This design was run with modified .lib files in place of the original ASAP7 PDK's. Gate delays, capacitances and power were changed (see the excerpt below), so these are not the results of the original ASAP7. The PDK's .lef, .gds and wire RC files are unchanged.

$ cat config.mk
export PLATFORM = asap7
export DESIGN_NAME = status_readback
export DESIGN_NICKNAME = d
export VERILOG_FILES = /design/src/rtl/status_readback.sv
export SDC_FILE = /design/constraint.sdc
export NUM_CORES = 1
export LEC_CHECK = 0
export BC_NLDM_LIB_FILES = /design/modified/asap7sc7p5t_AO_RVT_FF_nldm_211120.lib /design/modified/asap7sc7p5t_INVBUF_RVT_FF_nldm_220122.lib /design/modified/asap7sc7p5t_OA_RVT_FF_nldm_211120.lib /design/modified/asap7sc7p5t_SIMPLE_RVT_FF_nldm_211120.lib /design/modified/asap7sc7p5t_SEQ_RVT_FF_nldm_220123.lib
export CAP_MARGIN = 40
export CELL_PAD_IN_SITES_DETAIL_PLACEMENT = 1
export CELL_PAD_IN_SITES_GLOBAL_PLACEMENT = 1
export CORE_UTILIZATION = 52
export CORNER = BC
export DETAILED_ROUTE_END_ITERATION = 6
export DONT_BUFFER_PORTS = 1
export GPL_ROUTABILITY_DRIVEN = 0
export GPL_TIMING_DRIVEN = 0
export MAX_ROUTING_LAYER = M5
export PLACE_DENSITY = 0.95
export REMOVE_ABC_BUFFERS = 1
export SLEW_MARGIN = 20
export SYNTH_ARGS = -nofsm -noshare
export SYNTH_HDL_FRONTEND = slang
export SYNTH_SLANG_ARGS = --single-unit
$ cat constraint.sdc
# times in ps, capacitances in fF
create_clock -name clk -period 550 [get_ports clk]
set_input_delay 0 -clock clk [delete_from_list [all_inputs] [get_ports clk]]
set_output_delay 0 -clock clk [all_outputs]
set_load 1 [all_outputs]
$ cat src/rtl/status_readback.sv
// -----------------------------------------------------------------------------
// status_readback
//
// Read-direction partner to the GPIO-bus configuration write path. Snapshots a
// wide status word from fabric logic and returns it to the PS one byte per
// handshake, most significant byte first. The PS drives an address and a read
// strobe on gpio_in; the block answers with data and an acknowledge on
// gpio_out using a four-phase handshake (r_clk up -> ack up -> r_clk down ->
// ack down). One instance per readable status register, selected by my_addr.
//
// Ports:
//   clk       system clock
//   rst       asynchronous, active-low reset
//   gpio_in   [15:0] address, [24] w_clk (unused here), [25] r_clk read
//             strobe, [26] rewind (restart at the MS byte)
//   reg_in    live status value, num_words bytes wide
//   gpio_out  [7:0] data, [8] ack, [9] last, [15:10] byte index, [31:16] zero
//
// Build option:
//   STATUS_READBACK_SYNC_EN  when defined, r_clk and rewind pass through
//                            2-flop synchronizers (read and release latency
//                            become 3 edges). The address is used raw because
//                            the PS holds it stable around the strobe.
// -----------------------------------------------------------------------------
module status_readback #(
    parameter int                    word_width = 8,
    parameter int                    num_words  = 4,
    parameter int                    addr_width = 16,
    parameter logic [addr_width-1:0] my_addr    = '0
) (
    input  logic                            clk,
    input  logic                            rst,
    input  logic [31:0]                     gpio_in,
    input  logic [num_words*word_width-1:0] reg_in,
    output logic [31:0]                     gpio_out
);

    // The index field is 6 bits wide, enough for up to 64 words.
    localparam int                   idx_width = 6;
    localparam logic [idx_width-1:0] last_idx  = idx_width'(num_words - 1);

    typedef enum logic {
        IDLE = 1'b0,
        ACK  = 1'b1
    } state_t;

    state_t                          state;
    state_t                          state_next;
    logic [idx_width-1:0]            idx;       // next byte to be returned
    logic [idx_width-1:0]            out_idx;   // index of the byte on gpio_out
    logic [num_words*word_width-1:0] snapshot;
    logic [num_words*word_width-1:0] byte_src;
    logic [word_width-1:0]           byte_sel;
    logic [word_width-1:0]           data_q;
    logic                            ack_q;
    logic                            last_q;

    logic match;
    logic r_clk;
    logic rewind;
    logic do_rewind;
    logic read_start;
    logic read_done;

    // w_clk, the reserved top bits and the address bits above addr_width
    // belong to other blocks on the shared bus.
    logic unused_bits;
    assign unused_bits = ^{gpio_in[31:27], gpio_in[24:addr_width]};

    // ------------------------------------------------------------------
    // Strobe conditioning
    // ------------------------------------------------------------------
`ifdef STATUS_READBACK_SYNC_EN
    logic [1:0] r_clk_sync;
    logic [1:0] rewind_sync;

    always_ff @(posedge clk or negedge rst) begin
        if (!rst) begin
            r_clk_sync  <= '0;
            rewind_sync <= '0;
        end else begin
            r_clk_sync  <= {r_clk_sync[0], gpio_in[25]};
            rewind_sync <= {rewind_sync[0], gpio_in[26]};
        end
    end

    assign r_clk  = r_clk_sync[1];
    assign rewind = rewind_sync[1];
`else
    assign r_clk  = gpio_in[25];
    assign rewind = gpio_in[26];
`endif

    assign match = (gpio_in[addr_width-1:0] == my_addr);

    // Rewind wins over a simultaneous strobe; both only act in IDLE.
    assign do_rewind  = (state == IDLE) && match && rewind;
    assign read_start = (state == IDLE) && match && r_clk && !rewind;
    // Only the strobe dropping ends a cycle; the address is ignored in ACK.
    assign read_done  = (state == ACK) && !r_clk;

    // ------------------------------------------------------------------
    // Byte selection: idx 0 reads straight from reg_in so the first byte
    // matches the value being captured into snapshot on the same edge.
    // ------------------------------------------------------------------
    // NOTE: every signal driven from always_comb gets a default before any
    // conditional assignment, otherwise a latch is inferred.
    always_comb begin
        byte_src = (idx == '0) ? reg_in : snapshot;
        byte_sel = '0;
        for (int i = 0; i < num_words; i++) begin
            if (idx == idx_width'(i)) begin
                byte_sel = byte_src[(num_words-1-i)*word_width +: word_width];
            end
        end
    end

    // ------------------------------------------------------------------
    // FSM: state register
    // ------------------------------------------------------------------
    // NOTE: clocked state uses non-blocking assignments so every register
    // samples pre-edge values regardless of process evaluation order.
    always_ff @(posedge clk or negedge rst) begin
        if (!rst) begin
            state <= IDLE;
        end else begin
            state <= state_next;
        end
    end

    // ------------------------------------------------------------------
    // FSM: next-state logic
    // ------------------------------------------------------------------
    always_comb begin
        state_next = state;
        case (state)
            IDLE: if (read_start) state_next = ACK;
            ACK:  if (read_done)  state_next = IDLE;
        endcase
    end

    // ------------------------------------------------------------------
    // Datapath registers (index, snapshot, registered output fields)
    // ------------------------------------------------------------------
    // NOTE: the snapshot register is reset as well, so a read after reset
    // can never expose stale data even though idx 0 always recaptures it.
    always_ff @(posedge clk or negedge rst) begin
        if (!rst) begin
            idx      <= '0;
            out_idx  <= '0;
            snapshot <= '0;
            data_q   <= '0;
            ack_q    <= 1'b0;
            last_q   <= 1'b0;
        end else begin
            if (do_rewind) begin
                idx <= '0;
            end else if (read_start) begin
                if (idx == '0) begin
                    snapshot <= reg_in;
                end
                data_q  <= byte_sel;
                ack_q   <= 1'b1;
                last_q  <= (idx == last_idx);
                out_idx <= idx;
            end else if (read_done) begin
                // Wrapping to 0 makes the next read take a fresh snapshot.
                ack_q <= 1'b0;
                idx   <= (idx == last_idx) ? '0 : idx + 1'b1;
            end
        end
    end

    // ------------------------------------------------------------------
    // FSM: output assembly. Data, last and index stay put after ack falls.
    // ------------------------------------------------------------------
    always_comb begin
        gpio_out = {16'h0000, out_idx, last_q, ack_q, data_q};
    end

endmodule

$ cat asap7_excerpts/config.mk
# Excerpt of asap7/config.mk
# The design's config.mk overrides what is set with ?=.
export DONT_USE_CELLS          = *x1p*_ASAP7* *xp*_ASAP7*
export DONT_USE_CELLS          += SDF* ICG*
export IO_PLACER_H             ?= M4
export IO_PLACER_V             ?= M5
export PLACE_DENSITY ?= 0.60
export MIN_ROUTING_LAYER       ?= M2
export MIN_CLK_ROUTING_LAYER   ?= M4
export MAX_ROUTING_LAYER       ?= M7
$ cat asap7_excerpts/tech.lef
# Excerpt of asap7/lef/asap7_tech_1x_201209.lef
LAYER M1
  TYPE ROUTING ;
  DIRECTION VERTICAL ;
  PITCH 0.036 ;
  WIDTH 0.018 ;
END M1
LAYER M2
  TYPE ROUTING ;
  DIRECTION HORIZONTAL ;
  WIDTH 0.018 ;
  PITCH 0.045 0.036 ;
END M2
LAYER M3
  TYPE ROUTING ;
  DIRECTION VERTICAL ;
  PITCH 0.036 ;
  WIDTH 0.018 ;
END M3
LAYER M4
  TYPE ROUTING ;
  DIRECTION HORIZONTAL ;
  PITCH 0.048 ;
  WIDTH 0.024 ;
END M4
LAYER M5
  TYPE ROUTING ;
  DIRECTION VERTICAL ;
  PITCH 0.048 ;
  WIDTH 0.024 ;
END M5
LAYER M6
  TYPE ROUTING ;
  DIRECTION HORIZONTAL ;
  PITCH 0.064 ;
  WIDTH 0.032 ;
END M6
LAYER M7
  TYPE ROUTING ;
  DIRECTION VERTICAL ;
  PITCH 0.064 ;
  WIDTH 0.032 ;
  TYPE ROUTING ;
  DIRECTION VERTICAL ;
END M7
# Excerpt of asap7/lef/asap7sc7p5t_28_R_1x_220121a.lef
SITE asap7sc7p5t
  CLASS CORE ;
  SIZE 0.054 BY 0.270 ;
END asap7sc7p5t
$ cat asap7_excerpts/setRC.tcl
# Excerpt of asap7/setRC.tcl
# kohm/um and fF/um, for estimates until the routed wires are extracted.
set_layer_rc -layer M2 -resistance 4.62311E-02 -capacitance 1.84542E-01
set_layer_rc -layer M3 -resistance 3.63251E-02 -capacitance 1.53955E-01
set_layer_rc -layer M4 -resistance 2.03083E-02 -capacitance 1.89434E-01
set_layer_rc -layer M5 -resistance 1.93005E-02 -capacitance 1.71593E-01
set_layer_rc -layer M6 -resistance 1.18619E-02 -capacitance 1.76146E-01
set_layer_rc -layer M7 -resistance 1.25311E-02 -capacitance 1.47030E-01
set_wire_rc -signal -resistance 3.23151E-02 -capacitance 1.73323E-01
set_wire_rc -clock -resistance 5.13971E-02 -capacitance 1.44549E-01
$ cat asap7_excerpts/modified/cells.lib
/* Modified .lib (not the original ASAP7 values) */
/* Excerpt of the modified library that the flow read. It holds, for a selection of cell families,
   the type with the most instances after synthesis of run 1. Some cells of the worst setup path
   after synthesis of run 1 are included. Delay tables are given for some arcs of that path, cut to
   the rows and columns near its slews and loads. Of an arc's conditions, only those that set its
   delay on the path are kept. Further tables are examples, with their first few index points only.
   Units and nominal conditions, the same in each file, are given once. Everything else is left out.
   */
/* /design/modified/asap7sc7p5t_AO_RVT_FF_nldm_211120.lib (modified) */
library (asap7sc7p5t_AO_RVT_FF_nldm_211120) {
  delay_model : table_lookup;
  capacitive_load_unit (1,ff);
  leakage_power_unit : "1pW";
  time_unit : "1ps";
  voltage_unit : "1V";
  nom_voltage : 0.77;
  lu_table_template (delay_template_7x7_x1) {
    variable_1 : input_net_transition;
    variable_2 : total_output_net_capacitance;
  }
  cell (AOI21x1_ASAP7_75t_R) {
    area : 0.11664;
    leakage_power () {
      value : 111.494;
    }
    pin (Y) {
      direction : output;
      function : "(!A1 * !B) + (!A2 * !B)";
      timing () {
        related_pin : "A1";
        timing_sense : negative_unate;
        timing_type : combinational;
        cell_rise (delay_template_7x7_x1) {
          index_1 ("5, 10, 20");
          index_2 ("0.36, 0.72");
          values ( \
            "7.22145, 8.47529", \
            "8.3591, 9.75299", \
            "9.9156, 11.5206" \
          );
        }
      }
    }
    pin (A1) {
      direction : input;
      capacitance : 1.21499;
      rise_capacitance : 1.19881;
      fall_capacitance : 1.21499;
    }
    pin (A2) {
      direction : input;
      capacitance : 1.06797;
      rise_capacitance : 1.06706;
      fall_capacitance : 1.06797;
    }
    pin (B) {
      direction : input;
      capacitance : 1.21679;
      rise_capacitance : 1.21679;
      fall_capacitance : 1.21435;
    }
  }
}
/* /design/modified/asap7sc7p5t_INVBUF_RVT_FF_nldm_220122.lib (modified) */
library (asap7sc7p5t_INVBUF_RVT_FF_nldm_211120) {
  lu_table_template (delay_template_7x7_x1) {
    variable_1 : input_net_transition;
    variable_2 : total_output_net_capacitance;
  }
  cell (BUFx2_ASAP7_75t_R) {
    area : 0.0729;
    leakage_power () {
      value : 81.7599;
    }
    pin (Y) {
      direction : output;
      function : "A";
    }
    pin (A) {
      direction : input;
      capacitance : 0.41547;
      rise_capacitance : 0.41547;
      fall_capacitance : 0.415228;
    }
  }
  cell (BUFx6f_ASAP7_75t_R) {
    area : 0.1458;
    pin (Y) {
      direction : output;
      function : "A";
      timing () {
        related_pin : "A";
        timing_sense : positive_unate;
        timing_type : combinational;
        cell_rise (delay_template_7x7_x1) {
          index_1 ("5, 10, 20, 40, 80");
          index_2 ("2.88, 5.76");
          values ( \
            "15.7632, 18.1584", \
            "17.9848, 20.3679", \
            "21.5595, 23.9701", \
            "26.4567, 28.9349", \
            "32.8077, 35.433" \
          );
        }
      }
    }
    pin (A) {
      direction : input;
      capacitance : 0.959875;
      rise_capacitance : 0.959875;
      fall_capacitance : 0.957326;
    }
  }
  cell (INVx1_ASAP7_75t_R) {
    area : 0.04374;
    leakage_power () {
      value : 32.6162;
    }
    pin (Y) {
      direction : output;
      function : "!A";
      timing () {
        related_pin : "A";
        timing_sense : negative_unate;
        timing_type : combinational;
        cell_rise (delay_template_7x7_x1) {
          index_1 ("5, 10, 20");
          index_2 ("0.72, 1.44");
          values ( \
            "5.71435, 7.88715", \
            "7.34051, 9.73738", \
            "9.64184, 12.8256" \
          );
        }
      }
    }
    pin (A) {
      direction : input;
      capacitance : 0.629019;
      rise_capacitance : 0.628984;
      fall_capacitance : 0.629019;
    }
  }
}
/* /design/modified/asap7sc7p5t_OA_RVT_FF_nldm_211120.lib (modified) */
library (asap7sc7p5t_OA_RVT_FF_nldm_211120) {
  lu_table_template (delay_template_7x7_x1) {
    variable_1 : input_net_transition;
    variable_2 : total_output_net_capacitance;
  }
  power_lut_template (power_template_7x7_x1) {
    variable_1 : input_transition_time;
    variable_2 : total_output_net_capacitance;
  }
  cell (OA21x2_ASAP7_75t_R) {
    area : 0.10206;
    leakage_power () {
      value : 107.738;
    }
    pin (Y) {
      direction : output;
      function : "(A1 * B) + (A2 * B)";
      timing () {
        related_pin : "B";
        timing_sense : positive_unate;
        timing_type : combinational;
        when : "(A1 * !A2)";
        cell_rise (delay_template_7x7_x1) {
          index_1 ("5, 10, 20");
          index_2 ("1.44, 2.88");
          values ( \
            "22.7088, 26.2801", \
            "23.9942, 27.5632", \
            "26.5042, 30.0682" \
          );
        }
      }
      internal_power () {
        related_pin : "B";
        when : "(!A1 * A2)";
        rise_power (power_template_7x7_x1) {
          index_1 ("5, 10");
          index_2 ("1.44, 2.88");
          values ( \
            "0.227733, 0.238272", \
            "0.221545, 0.231384" \
          );
        }
      }
    }
    pin (A1) {
      direction : input;
      capacitance : 0.60599;
      rise_capacitance : 0.597918;
      fall_capacitance : 0.60599;
    }
    pin (A2) {
      direction : input;
      capacitance : 0.63552;
      rise_capacitance : 0.63552;
      fall_capacitance : 0.635453;
    }
    pin (B) {
      direction : input;
      capacitance : 0.623595;
      rise_capacitance : 0.623595;
      fall_capacitance : 0.616667;
    }
  }
}
/* /design/modified/asap7sc7p5t_SIMPLE_RVT_FF_nldm_211120.lib (modified) */
library (asap7sc7p5t_SIMPLE_RVT_FF_nldm_250407) {
  lu_table_template (delay_template_7x7) {
    variable_1 : input_net_transition;
    variable_2 : total_output_net_capacitance;
  }
  power_lut_template (power_template_7x7) {
    variable_1 : input_transition_time;
    variable_2 : total_output_net_capacitance;
  }
  cell (AND3x1_ASAP7_75t_R) {
    area : 0.08748;
    cell_leakage_power : 72.2202;
    leakage_power () {
      value : 72.2202;
    }
    pin (Y) {
      direction : output;
      function : "(A * B * C)";
    }
    pin (A) {
      direction : input;
      capacitance : 0.444259;
      rise_capacitance : 0.443647;
      fall_capacitance : 0.444259;
    }
    pin (B) {
      direction : input;
      capacitance : 0.416464;
      rise_capacitance : 0.416464;
      fall_capacitance : 0.408868;
    }
    pin (C) {
      direction : input;
      capacitance : 0.438884;
      rise_capacitance : 0.438884;
      fall_capacitance : 0.430765;
    }
  }
  cell (AND4x1_ASAP7_75t_R) {
    area : 0.10206;
    pin (Y) {
      direction : output;
      function : "(A * B * C * D)";
      timing () {
        related_pin : "B";
        timing_sense : positive_unate;
        timing_type : combinational;
        cell_rise (delay_template_7x7) {
          index_1 ("10, 20, 40");
          index_2 ("0.72, 1.44, 2.88");
          values ( \
            "26.9851, 30.6502, 36.7867", \
            "29.4853, 33.1426, 39.2796", \
            "33.4253, 37.1878, 43.4566" \
          );
        }
      }
    }
    pin (A) {
      direction : input;
      capacitance : 0.447161;
      rise_capacitance : 0.446344;
      fall_capacitance : 0.447161;
    }
    pin (B) {
      direction : input;
      capacitance : 0.417424;
      rise_capacitance : 0.417424;
      fall_capacitance : 0.410255;
    }
    pin (C) {
      direction : input;
      capacitance : 0.416235;
      rise_capacitance : 0.416235;
      fall_capacitance : 0.40843;
    }
    pin (D) {
      direction : input;
      capacitance : 0.428438;
      rise_capacitance : 0.428438;
      fall_capacitance : 0.420137;
    }
  }
  cell (NAND2x1_ASAP7_75t_R) {
    area : 0.08748;
    cell_leakage_power : 78.1344;
    leakage_power () {
      value : 78.1344;
    }
    pin (Y) {
      direction : output;
      function : "(!A) + (!B)";
      timing () {
        related_pin : "A";
        timing_sense : negative_unate;
        timing_type : combinational;
        cell_rise (delay_template_7x7) {
          index_1 ("5, 10, 20");
          index_2 ("0.72, 1.44");
          values ( \
            "6.04885, 7.61062", \
            "7.3273, 8.8984", \
            "9.58955, 11.4589" \
          );
        }
      }
    }
    pin (A) {
      direction : input;
      capacitance : 0.766076;
      rise_capacitance : 0.766076;
      fall_capacitance : 0.74217;
    }
    pin (B) {
      direction : input;
      capacitance : 0.76719;
      rise_capacitance : 0.766047;
      fall_capacitance : 0.76719;
    }
  }
  cell (NOR2x1_ASAP7_75t_R) {
    area : 0.08748;
    cell_leakage_power : 65.1395;
    leakage_power () {
      value : 65.1395;
    }
    pin (Y) {
      direction : output;
      function : "(!A * !B)";
      timing () {
        related_pin : "A";
        timing_sense : negative_unate;
        timing_type : combinational;
        cell_rise (delay_template_7x7) {
          index_1 ("5, 10, 20");
          index_2 ("0.72, 1.44");
          values ( \
            "7.13901, 9.12662", \
            "8.42133, 10.4724", \
            "10.0734, 12.5188" \
          );
        }
      }
    }
    pin (A) {
      direction : input;
      capacitance : 0.81708;
      rise_capacitance : 0.789563;
      fall_capacitance : 0.81708;
    }
    pin (B) {
      direction : input;
      capacitance : 0.828143;
      rise_capacitance : 0.828143;
      fall_capacitance : 0.826673;
    }
  }
  cell (OR2x2_ASAP7_75t_R) {
    area : 0.08748;
    cell_leakage_power : 105.731;
    leakage_power () {
      value : 105.731;
    }
    pin (Y) {
      direction : output;
      function : "(A) + (B)";
      timing () {
        related_pin : "B";
        timing_sense : positive_unate;
        timing_type : combinational;
        cell_rise (delay_template_7x7) {
          index_1 ("10, 20");
          index_2 ("1.44, 2.88");
          values ( \
            "21.3611, 24.6918", \
            "25.3034, 28.6303" \
          );
        }
      }
      internal_power () {
        related_pin : "B";
        rise_power (power_template_7x7) {
          index_1 ("5, 10");
          index_2 ("1.44, 2.88");
          values ( \
            "0.80387, 0.843335", \
            "0.780759, 0.818215" \
          );
        }
      }
    }
    pin (A) {
      direction : input;
      capacitance : 0.396142;
      rise_capacitance : 0.387443;
      fall_capacitance : 0.396142;
    }
    pin (B) {
      direction : input;
      capacitance : 0.394709;
      rise_capacitance : 0.394709;
      fall_capacitance : 0.394315;
    }
  }
  cell (TIEHIx1_ASAP7_75t_R) {
    area : 0.04374;
    cell_leakage_power : 0.985924;
    leakage_power () {
      value : 0.985924;
    }
    pin (H) {
      direction : output;
      function : "1";
    }
  }
  cell (XOR2x2_ASAP7_75t_R) {
    area : 0.16038;
    cell_leakage_power : 227.117;
    leakage_power () {
      value : 227.117;
    }
    pin (Y) {
      direction : output;
      function : "(A * !B) + (!A * B)";
      timing () {
        related_pin : "A";
        timing_sense : non_unate;
        timing_type : combinational;
        cell_rise (delay_template_7x7) {
          index_1 ("5, 10");
          index_2 ("1.44, 2.88");
          values ( \
            "31.6857, 35.2319", \
            "33.6984, 37.2503" \
          );
        }
      }
    }
    pin (A) {
      direction : input;
      capacitance : 0.746869;
      rise_capacitance : 0.689039;
      fall_capacitance : 0.746869;
    }
    pin (B) {
      direction : input;
      capacitance : 0.811305;
      rise_capacitance : 0.811305;
      fall_capacitance : 0.8064;
    }
  }
}
/* /design/modified/asap7sc7p5t_SEQ_RVT_FF_nldm_220123.lib (modified) */
library (asap7sc7p5t_SEQ_RVT_FF_nldm_220123) {
  lu_table_template (delay_template_7x7) {
    variable_1 : input_net_transition;
    variable_2 : total_output_net_capacitance;
  }
  power_lut_template (passive_power_template_7x1) {
    variable_1 : input_transition_time;
  }
  cell (DFFASRHQNx1_ASAP7_75t_R) {
    area : 0.37908;
    leakage_power () {
      value : 154.444;
    }
    pin (QN) {
      direction : output;
      function : "IQN";
      timing () {
        related_pin : "CLK";
        timing_sense : non_unate;
        timing_type : rising_edge;
        cell_rise (delay_template_7x7) {
          index_1 ("5, 10");
          index_2 ("2.88, 5.76, 11.52");
          values ( \
            "50.4729, 61.0219, 78.9666", \
            "52.1384, 62.6852, 80.6702" \
          );
        }
      }
    }
    pin (CLK) {
      direction : input;
      capacitance : 0.472963;
      rise_capacitance : 0.472963;
      fall_capacitance : 0.472781;
      internal_power () {
        when : "(!D * !RESETN * !SETN * !QN)";
        rise_power (passive_power_template_7x1) {
          index_1 ("5, 10, 20");
          values ( \
            "0.62217, 0.613168, 0.604448" \
          );
        }
      }
    }
    pin (D) {
      direction : input;
      capacitance : 0.586023;
      rise_capacitance : 0.586023;
      fall_capacitance : 0.58328;
    }
    pin (RESETN) {
      direction : input;
      capacitance : 0.754734;
      rise_capacitance : 0.754734;
      fall_capacitance : 0.752285;
    }
    pin (SETN) {
      direction : input;
      capacitance : 1.09459;
      rise_capacitance : 1.09238;
      fall_capacitance : 1.09459;
    }
    ff (IQN,IQNN) {
      clear : "!SETN";
      clocked_on : "CLK";
      next_state : "!D";
      preset : "!RESETN";
    }
  }
}
The following results are with the modified .lib, not the original.
Word level (Yosys, flattened, before mapping)
Index checks and enable logic that the tools add are counted.

Register bits after elaboration: 55. Bits of input ports: 66. Word-level logic and storage cells: 42.

Add/subtract/negate cells: 1. Equal/unequal tests: 4. Muxes and demuxes: 14. Bitwise logic cells: 2. Reductions and logical operators: 14.

Operators with widths (count): $mux 32 (1); $mux 8 (4); $mux 6 (4); $logic_not 16->1 (1); $eq 6x2->1 const B (2); $add 6x1->6 const B (1); $eq 6x1->1 const B (1); $logic_not 6->1 (1); $reduce_and 2->1 (3); $logic_and 1x1->1 (5); $mux 1 (4); $reduce_bool 2->1 (2); $logic_not 1->1 (2); $ne 2x2->1 const B (1); $not 1->1 (2); $pmux 1 s2 (1).

Longest topological paths before layout
Gate-level depths: netlist of run 1.

Depth after elaboration: 6. Gate-level depth with buffers: 7.

Worst setup path after synthesis of run 1
OpenSTA, ideal clock, no wires.

Kind: register -> register. From: reg idx[3]. To: reg snapshot[12]. Library setup time: 16.3 ps. Arrival: 247.8 ps. Required time: 533.7 ps. Path slack: 286.0 ps. Stages on the path, launching flop included: 8. Buffers on the path: 2. Cell sequence: DFFASRHQNx1 > AND4x1 > BUFx6f > AND5x1 > AND4x2 > BUFx6f > OR2x2 > OA21x2.

Word-level cells in the longest chain between the ends: 2.

Ends and longest elaborated chain: start: declaration (line 49) `logic [idx_width-1:0] idx;`; start signal: assignment (line 169) `idx <= (idx == last_idx) ? '0 : idx + 1'b1;`; $logic_not 6->1 (line 159) `if (idx == '0) begin`; $mux 32; end signal: assignment (line 160) `snapshot <= reg_in;`; end: declaration (line 51) `logic [num_words*word_width-1:0] snapshot;`.

No other way between the ends. A chain may end at the register's enable or synchronous reset.

Worst setup path in the final report of run 1
From: reg idx[3]. To: reg snapshot[21].

The elaborated chain is that of the path after synthesis.

Cells and area after synthesis of run 1, for the excerpt's cell types
Cells by type: DFFASRHQNx1 (count 47, area of all instances 17.817 um2); INVx1 (count 47, area of all instances 2.056 um2); OA21x2 (count 33, area of all instances 3.368 um2); OR2x2 (count 32, area of all instances 2.799 um2); BUFx2 (count 26, area of all instances 1.895 um2); NAND2x1 (count 22, area of all instances 1.925 um2); AND3x1 (count 8, area of all instances 0.700 um2); AND4x1 (count 6, area of all instances 0.612 um2); AOI21x1 (count 5, area of all instances 0.583 um2); BUFx6f (count 4, area of all instances 0.583 um2); NOR2x1 (count 4, area of all instances 0.350 um2); XOR2x2 (count 1, area of all instances 0.160 um2); TIEHIx1 (count 1, area of all instances 0.044 um2); other types (18) (count 40, area of all instances 4.534 um2); all cells (count 276, area of all instances 37.427 um2).

Slew, load and delay along the worst setup path after synthesis of run 1
OpenSTA, ideal clock, no wires.

Kind: register -> register. Launch clock arrival: 0.0 ps.

Arc by arc: DFFASRHQNx1 (pins CLK -> QN, edge in and out rise -> rise, slew at the input 0.0 ps, fanout 5, output load 3.40 fF, cell delay 50.7 ps, arrival at the output 50.7 ps); AND4x1 (pins B -> Y, edge in and out rise -> rise, slew at the input 33.1 ps, fanout 1, output load 0.96 fF, cell delay 33.3 ps, arrival at the output 84.0 ps); BUFx6f (pins A -> Y, edge in and out rise -> rise, slew at the input 15.6 ps, fanout 8, output load 4.88 fF, cell delay 21.7 ps, arrival at the output 105.7 ps); AND5x1 (pins E -> Y, edge in and out rise -> rise, slew at the input 11.9 ps, fanout 1, output load 0.43 fF, cell delay 37.3 ps, arrival at the output 143.0 ps); AND4x2 (pins D -> Y, edge in and out rise -> rise, slew at the input 13.6 ps, fanout 6, output load 3.50 fF, cell delay 40.3 ps, arrival at the output 183.3 ps); BUFx6f (pins A -> Y, edge in and out rise -> rise, slew at the input 23.4 ps, fanout 10, output load 3.95 fF, cell delay 23.3 ps, arrival at the output 206.5 ps); OR2x2 (pins B -> Y, edge in and out rise -> rise, slew at the input 11.0 ps, fanout 1, output load 0.62 fF, cell delay 19.9 ps, arrival at the output 226.4 ps); OA21x2 (pins B -> Y, edge in and out rise -> rise, slew at the input 8.0 ps, fanout 1, output load 0.59 fF, cell delay 21.4 ps, arrival at the output 247.8 ps).

Arrival: 247.8 ps. Required time: 533.7 ps. Path slack: 286.0 ps.

The following results are with the modified .lib, not the original.
==> impl_metrics.env, run 1 <==
export IMPL_status="finished, final reports clean"
export IMPL_grt_pass1_wl_um=1710
export IMPL_dr_pass1_iters=4
export IMPL_critPathLaunchType="register"
export IMPL_async_flop_share_pct=100
export IMPL_crit_type="reg -> reg"
export IMPL_critPathCaptureType="register"
export IMPL_hp_class="in -> reg"
export IMPL_crit_path_cell_trace="AND4x1, AND5x1, AND4x2, OR2x2, OA21x2, BUFx2"
export IMPL_die_y_um=10.5
export IMPL_cp_required_ps=598
export IMPL_fin_util_pct=70.6
export IMPL_final_cell_count_no_fill=510
export IMPL_core_area_um2=70.5
export IMPL_post_route_min_period_ps=329
export IMPL_seqPwrFrac_pct=60.3
export IMPL_grt_pass1_vias=3112
export IMPL_power_mw=0.261
export IMPL_p_clk_share_pct=28.6
export IMPL_drc=0
export IMPL_clockBufferDepth=2
export IMPL_fp_row_count=31
export IMPL_ir_drop_v=0.00130
export IMPL_rsz0062_at_grt="false"
export IMPL_synth_cells=276
export IMPL_crit_path_max_incr_delay_ps=67
export IMPL_dp_cells=366
export IMPL_yosysSeqAreaShare_pct=47.6
export IMPL_netlist_area_um2=37.4
export IMPL_antenna_left=0
export IMPL_p_leak_nw=26.8
export IMPL_yosys_top_cells_area="DFFASRHQNx1 48%, OA21x2 9.0%, OR2x2 7.5%"
export IMPL_vias=3448
export IMPL_grt_overflow_total=0
export IMPL_fmax_mhz=3040
export IMPL_fp_dieW_um=10.5
export IMPL_wl_m3_um=731
export IMPL_grt_usage_pct=16.4
export IMPL_relSlewSlack_pct=41.6
export IMPL_cts_buffers=5
export IMPL_timing_rr_start="idx[3]"
export IMPL_critical_path_arrival_ps=376
export IMPL_r2r_end="snapshot[21]"
export IMPL_yosys_area_top_type="DFFASRHQNx1"
export IMPL_mostFrequentLayoutCell="BUFx2"
export IMPL_hpwl_um=529
export IMPL_m2_length_um=399
export IMPL_drt_wl_total_um=1370
export IMPL_cts_reportedPaths_clkPinSlew_ps=47
export IMPL_setup_viol=0
export IMPL_finalHoldViolations=0
export IMPL_hold_depth=5
export IMPL_ctsHtreeMaxLevel=2
export IMPL_antenna_cells=0
export IMPL_p_comb_share_pct=11.1
export IMPL_ys_warn_count=1
export IMPL_fin_setup_tns_ps=0
export IMPL_die_area_um2=110
export IMPL_synth_top_area_share_pct=47.6
export IMPL_grt_start_max_net_pins=45
export IMPL_ys_seq_elements=47
export IMPL_cap_viol_max_count=0
export IMPL_cts_root_buffer="BUFx2"
export IMPL_p_int_mw=0.199
export IMPL_synth_distinct_cells=31
export IMPL_crit_end="snapshot[21]"
export IMPL_post_route_period_util_pct=59.8
export IMPL_finalMaxSlewViolations=0
export IMPL_fin_nets=513
export IMPL_routedWlPerCell_um=2.69
export IMPL_power_switching_mw=0.0611
export IMPL_crit_path_top_delay_cell="DFFASRHQNx1"
export IMPL_syn_to_final_growth_pct=33.0
export IMPL_vias_per_cell=6.76
export IMPL_final_cell_mix="141 x BUFx2, 47 x INVx1, 47 x DFFASRHQNx1, 47 x TIEHIx1, 33 x OA21x2"
export IMPL_ys_flop_type="DFFASRHQNx1"
export IMPL_cp_max_fo=24
export IMPL_cts_sinks=47
export IMPL_layout_drive_gt1_share_pct=48.4
export IMPL_syn_area_per_cell_um2=0.136
export IMPL_swShare_pct=23.4
export IMPL_m4_length_um=169
export IMPL_r2r_cells=6
export IMPL_fin_skew_ps=5.35
export IMPL_crit_start="idx[3]"
export IMPL_start_util_pct=53.1
export IMPL_r2r_slack_ps=221
export IMPL_pin_count=98
export IMPL_clk_latency_ps=62
export IMPL_cts_tree="done"
export IMPL_powerDensity_mw_per_mm2=5230
export IMPL_tightest_slew_ps=187
export IMPL_io_buffers=0
export IMPL_drt_iter0_drc=78
## flip-flops by register name, summed over array words and instances (netlist names)
| register | cells |
|---|---|
| last_q | 1 |
| ack_q | 1 |
| state | 1 |
| snapshot | 24 |
| idx | 6 |
| out_idx | 6 |
| data_q | 8 |
## metrics by stage
stage	setup WS (ps)	area (um2)	hold slack, ps
2_1_floorplan	288	37.3	-18.4
3_5_place_dp	261	39.1	-17.7
3_3_place_gp	267	39.1	-17.6
5_1_grt	220	49.8	3.01
6_report	221	49.8	3.70
4_1_cts	233	47.2	-22.7
## power groups by stage
| stage | Sequential (mW) | Combinational (mW) | Clock, mW |
|---|---|---|---|
| after global routing | 0.157 | 0.0300 | 0.0761 |
| after detailed placement | 0.161 | 0.00831 | 0 |
| after global placement | 0.161 | 0.00821 | 0 |
| after CTS | 0.156 | 0.0209 | 0.0692 |
| final | 0.157 | 0.0290 | 0.0745 |
| after floorplan | 0.161 | 0.00795 | 0 |
## routing by layer
layer	GRT usage, %	part of all wire (%)	up-vias
M1	-	-	1141
M2	24.8	29	1855
M3	28.4	53	383
M4	3.56	12	69
M5	3.94	5.2	0
M6	-	0	0
M7	-	0	-
## cell usage after synthesis, types with 4 or more instances
library cell and count:
AO21x1 5, NAND2x1 22, AND3x1 8, AND4x1 6
OR2x2 32, BUFx6f 4, BUFx2 26, INVx1 47
AOI21x1 5, OA22x2 5, OR3x1 7, OR4x1 4
OA21x2 33, DFFASRHQNx1 47, NOR2x1 4
## logic make-up after synthesis
logic type	count (synthesis)	share of synthesized area (%)
DFF	47	47.6
and+or+nand+nor	92	23.0
xor gates and xnor gates	1	0.429
AOI/OAI and AO/OA	54	15.9
other	2	0.234
buffers and inverters	80	12.9
## how the worst min path moves through the flow
stage	start	endpoint	slack (ps)
6_report	gpio_in[14]	idx[2]	4
3_3_place_gp	rst	snapshot[16]	-18
3_5_place_dp	rst	snapshot[9]	-18
4_1_cts	reg_in[5]	snapshot[5]	-23
2_1_floorplan	rst	ack_q	-18
5_1_grt	gpio_in[14]	idx[2]	3
## critical path, delay by kind of cell, from the launching register on
family / cells / cell delay, ps
and+or+nand+nor: 4 / 198
DFF: 1 / 67
AOI/OAI and AO/OA: 1 / 24
buffers and inverters: 1 / 22
## layout make-up
cell class | instances | area [um2]
fill | 622 | 20.7
clock buffer | 7 | 0.656
clock inverter | 1 | 0.0875
tap | 62 | 1.81
multi-input combinational | 147 | 14.7
sequential | 47 | 17.8
timing repair buffer | 136 | 9.91
inverter | 47 | 2.06
tie | 63 | 2.76
## repair_timing
item,in CTS,in global routing
hold endpoints to repair,87,18
gates resized for setup,0,0
setup buffers,0,0
hold buffers,101,35
Power figures use the tool's default switching activity.
==> inputs of run 2 (changes only) <==
Settings changed: CORE_UTILIZATION 52 to 43, PLACE_DENSITY 0.95 to 0.86.
Clock period 550 ps to 280 ps, I/O delays scaled along.
The following results are with the modified .lib, not the original.
==> run 2 against run 1 <==
  * Clock power grew 54%
  * Highest routed layer unchanged
  * Register-to-register slack lost 220 ps
  * First-iteration DRC count shrank 14%
  * Die area grew 17%
  * Combinational power grew 120%
  * Critical endpoint is now snapshot[6]
==> impl_metrics.env, run 2 (synthesis results as in run 1) <==
export IMPL_critPathLaunchType="register"
export IMPL_cts_buffers=5
export IMPL_top_register="snapshot"
export IMPL_grt_pass1_vias=3018
export IMPL_dpl_cell_area_um2=39.3
export IMPL_tightest_slew_ps=197
export IMPL_reg_top3="snapshot (24), data_q (8)"
export IMPL_cts_tree="done"
export IMPL_grt_overflow_total=0
export IMPL_clockBufferDepth=2
export IMPL_layout_drive_gt1_share_pct=50.0
export IMPL_crit_path_top_delay_cell="DFFASRHQNx1"
export IMPL_setup_viol=0
export IMPL_postLayoutCellArea_um2=50.5
export IMPL_finalMaxSlewViolations=0
export IMPL_vias=3087
export IMPL_critPathCaptureType="register"
export IMPL_fp_dieW_um=11.3
export IMPL_core_area_um2=85.3
export IMPL_cts_sinks=47
export IMPL_fmax_mhz=3610
export IMPL_m4_length_um=76
export IMPL_post_route_period_util_pct=99.0
export IMPL_p_leak_nw=26.8
export IMPL_cp_required_ps=321
export IMPL_relSlewSlack_pct=38.5
export IMPL_antenna_left=0
export IMPL_drt_iter0_drc=67
export IMPL_num_fill_cells=659
export IMPL_ir_drop_v=0.00314
export IMPL_final_cell_mix="141 x BUFx2, 47 x INVx1, 47 x DFFASRHQNx1, 47 x TIEHIx1, 33 x OA21x2"
export IMPL_mostFrequentLayoutCell="BUFx2"
export IMPL_die_area_um2=128
export IMPL_grt_usage_pct=11.6
export IMPL_grt_pass1_wl_um=1440
export IMPL_critical_path_buf_inv_count=0
export IMPL_wl_m3_um=516
export IMPL_syn_to_final_growth_pct=34.9
export IMPL_crit_path_frequent_cell="AND4x2"
export IMPL_io_buffers=0
export IMPL_fp_row_count=34
export IMPL_fin_skew_ps=6.07
export IMPL_critical_path_arrival_ps=318
export IMPL_ctsHtreeMaxLevel=2
export IMPL_cts_root_buffer="BUFx2"
export IMPL_m2_length_um=339
export IMPL_crit_type="reg -> reg"
export IMPL_hp_class="in -> reg"
export IMPL_powerDensity_mw_per_mm2=9610
export IMPL_vias_per_cell=5.91
export IMPL_status="finished, final reports clean"
export IMPL_largest_reg_flops=24
export IMPL_cts_reportedPaths_clkPinSlew_ps=39
export IMPL_post_route_min_period_ps=277
export IMPL_finalHoldViolations=0
export IMPL_die_y_um=11.3
export IMPL_crit_path_max_incr_delay_ps=60
export IMPL_fin_hold_ws_ps=4.20
export IMPL_antenna_cells=0
export IMPL_pin_count=98
export IMPL_hpwl_um=547
export IMPL_fin_nets=519
export IMPL_grt_start_max_net_pins=48
export IMPL_dr_pass1_iters=3
export IMPL_cpLargestDelayFamily="simple AND/OR/NAND/NOR gates"
export IMPL_routedWlPerCell_um=1.89
export IMPL_crit_path_cell_trace="AND4x2, AND5x1, AND4x2, OR2x2, OA21x2"
export IMPL_start_util_pct=43.9
export IMPL_register_area_um2=17.8
export IMPL_fin_util_pct=59.2
export IMPL_cap_viol_max_count=0
export IMPL_clk_latency_ps=57
export IMPL_cp_max_fo=12
export IMPL_drc=0
export IMPL_drt_wl_total_um=984
export IMPL_multiInputGateArea_um2=14.9
## run 2: per-layer routing
layer,global-route usage [%],share of wire [%]
M7,-,0
M6,-,0
M5,2.93,5.1
M4,2.06,7.7
M3,20.1,52
M2,17.8,34
## run 2: report_power, final
group          total (mW)  leakage [nW]  internal (mW)  switching (mW)
sequential          0.307          4.15          0.304         0.00220
combinational      0.0633          22.2         0.0367          0.0266
clock               0.115         0.364         0.0382          0.0769
total               0.485          26.8          0.379           0.106
## run 2: cell type report
type                            instances  share of cell area, %
Sequential cell                        47                   35.3
Clock buffer                            6                  0.895
Clock inverter                          2                  0.289
Tie cell                               63                   5.46
Multi-Input combinational cell        148                   29.5
Inverter                               47                   4.07
Tap cell                               68                   3.93
Timing Repair Buffer                  141                   20.5
## run 2: per-stage QoR
stage                     power, mW  instances  TNS [ps]  worst slack (ps)
final                         0.485        522         0              2.87
after global routing          0.497        522    -0.559            -0.549
after CTS                     0.471        482         0              2.18
after detailed placement      0.333        372      -128             -6.13
after global placement        0.332        372     -77.0             -3.63
after floorplan               0.331        304         0              18.2
## run 2: worst reg2reg max path, stage delays in order (launching register included)
cell	delay [ps]
DFFASRHQNx1	60
AND4x2	51
AND5x1	46
AND4x2	50
OR2x2	32
OA21x2	24
## run 2: final timing paths
check	cells past startpoint	endpoint	startpoint	slack (ps)
max	5	snapshot[6]	idx[5]	3
min	4	data_q[2]	reg_in[26]	4
max reg2reg	5	snapshot[6]	idx[5]	3
min reg2reg	1	data_q[6]	data_q[6]	45
max in group asynchronous	3	idx[4]	rst	224
min in group asynchronous	3	snapshot[21]	rst	12
## run 2: what timing repair did
action	4_1_cts	5_1_grt
resized for setup	3	2
endpoints found under the hold margin	90	28
hold buffers	101	35
endpoints found under the setup margin	26	28
pin swaps	1	1
setup buffers	0	5
cloned	1	0
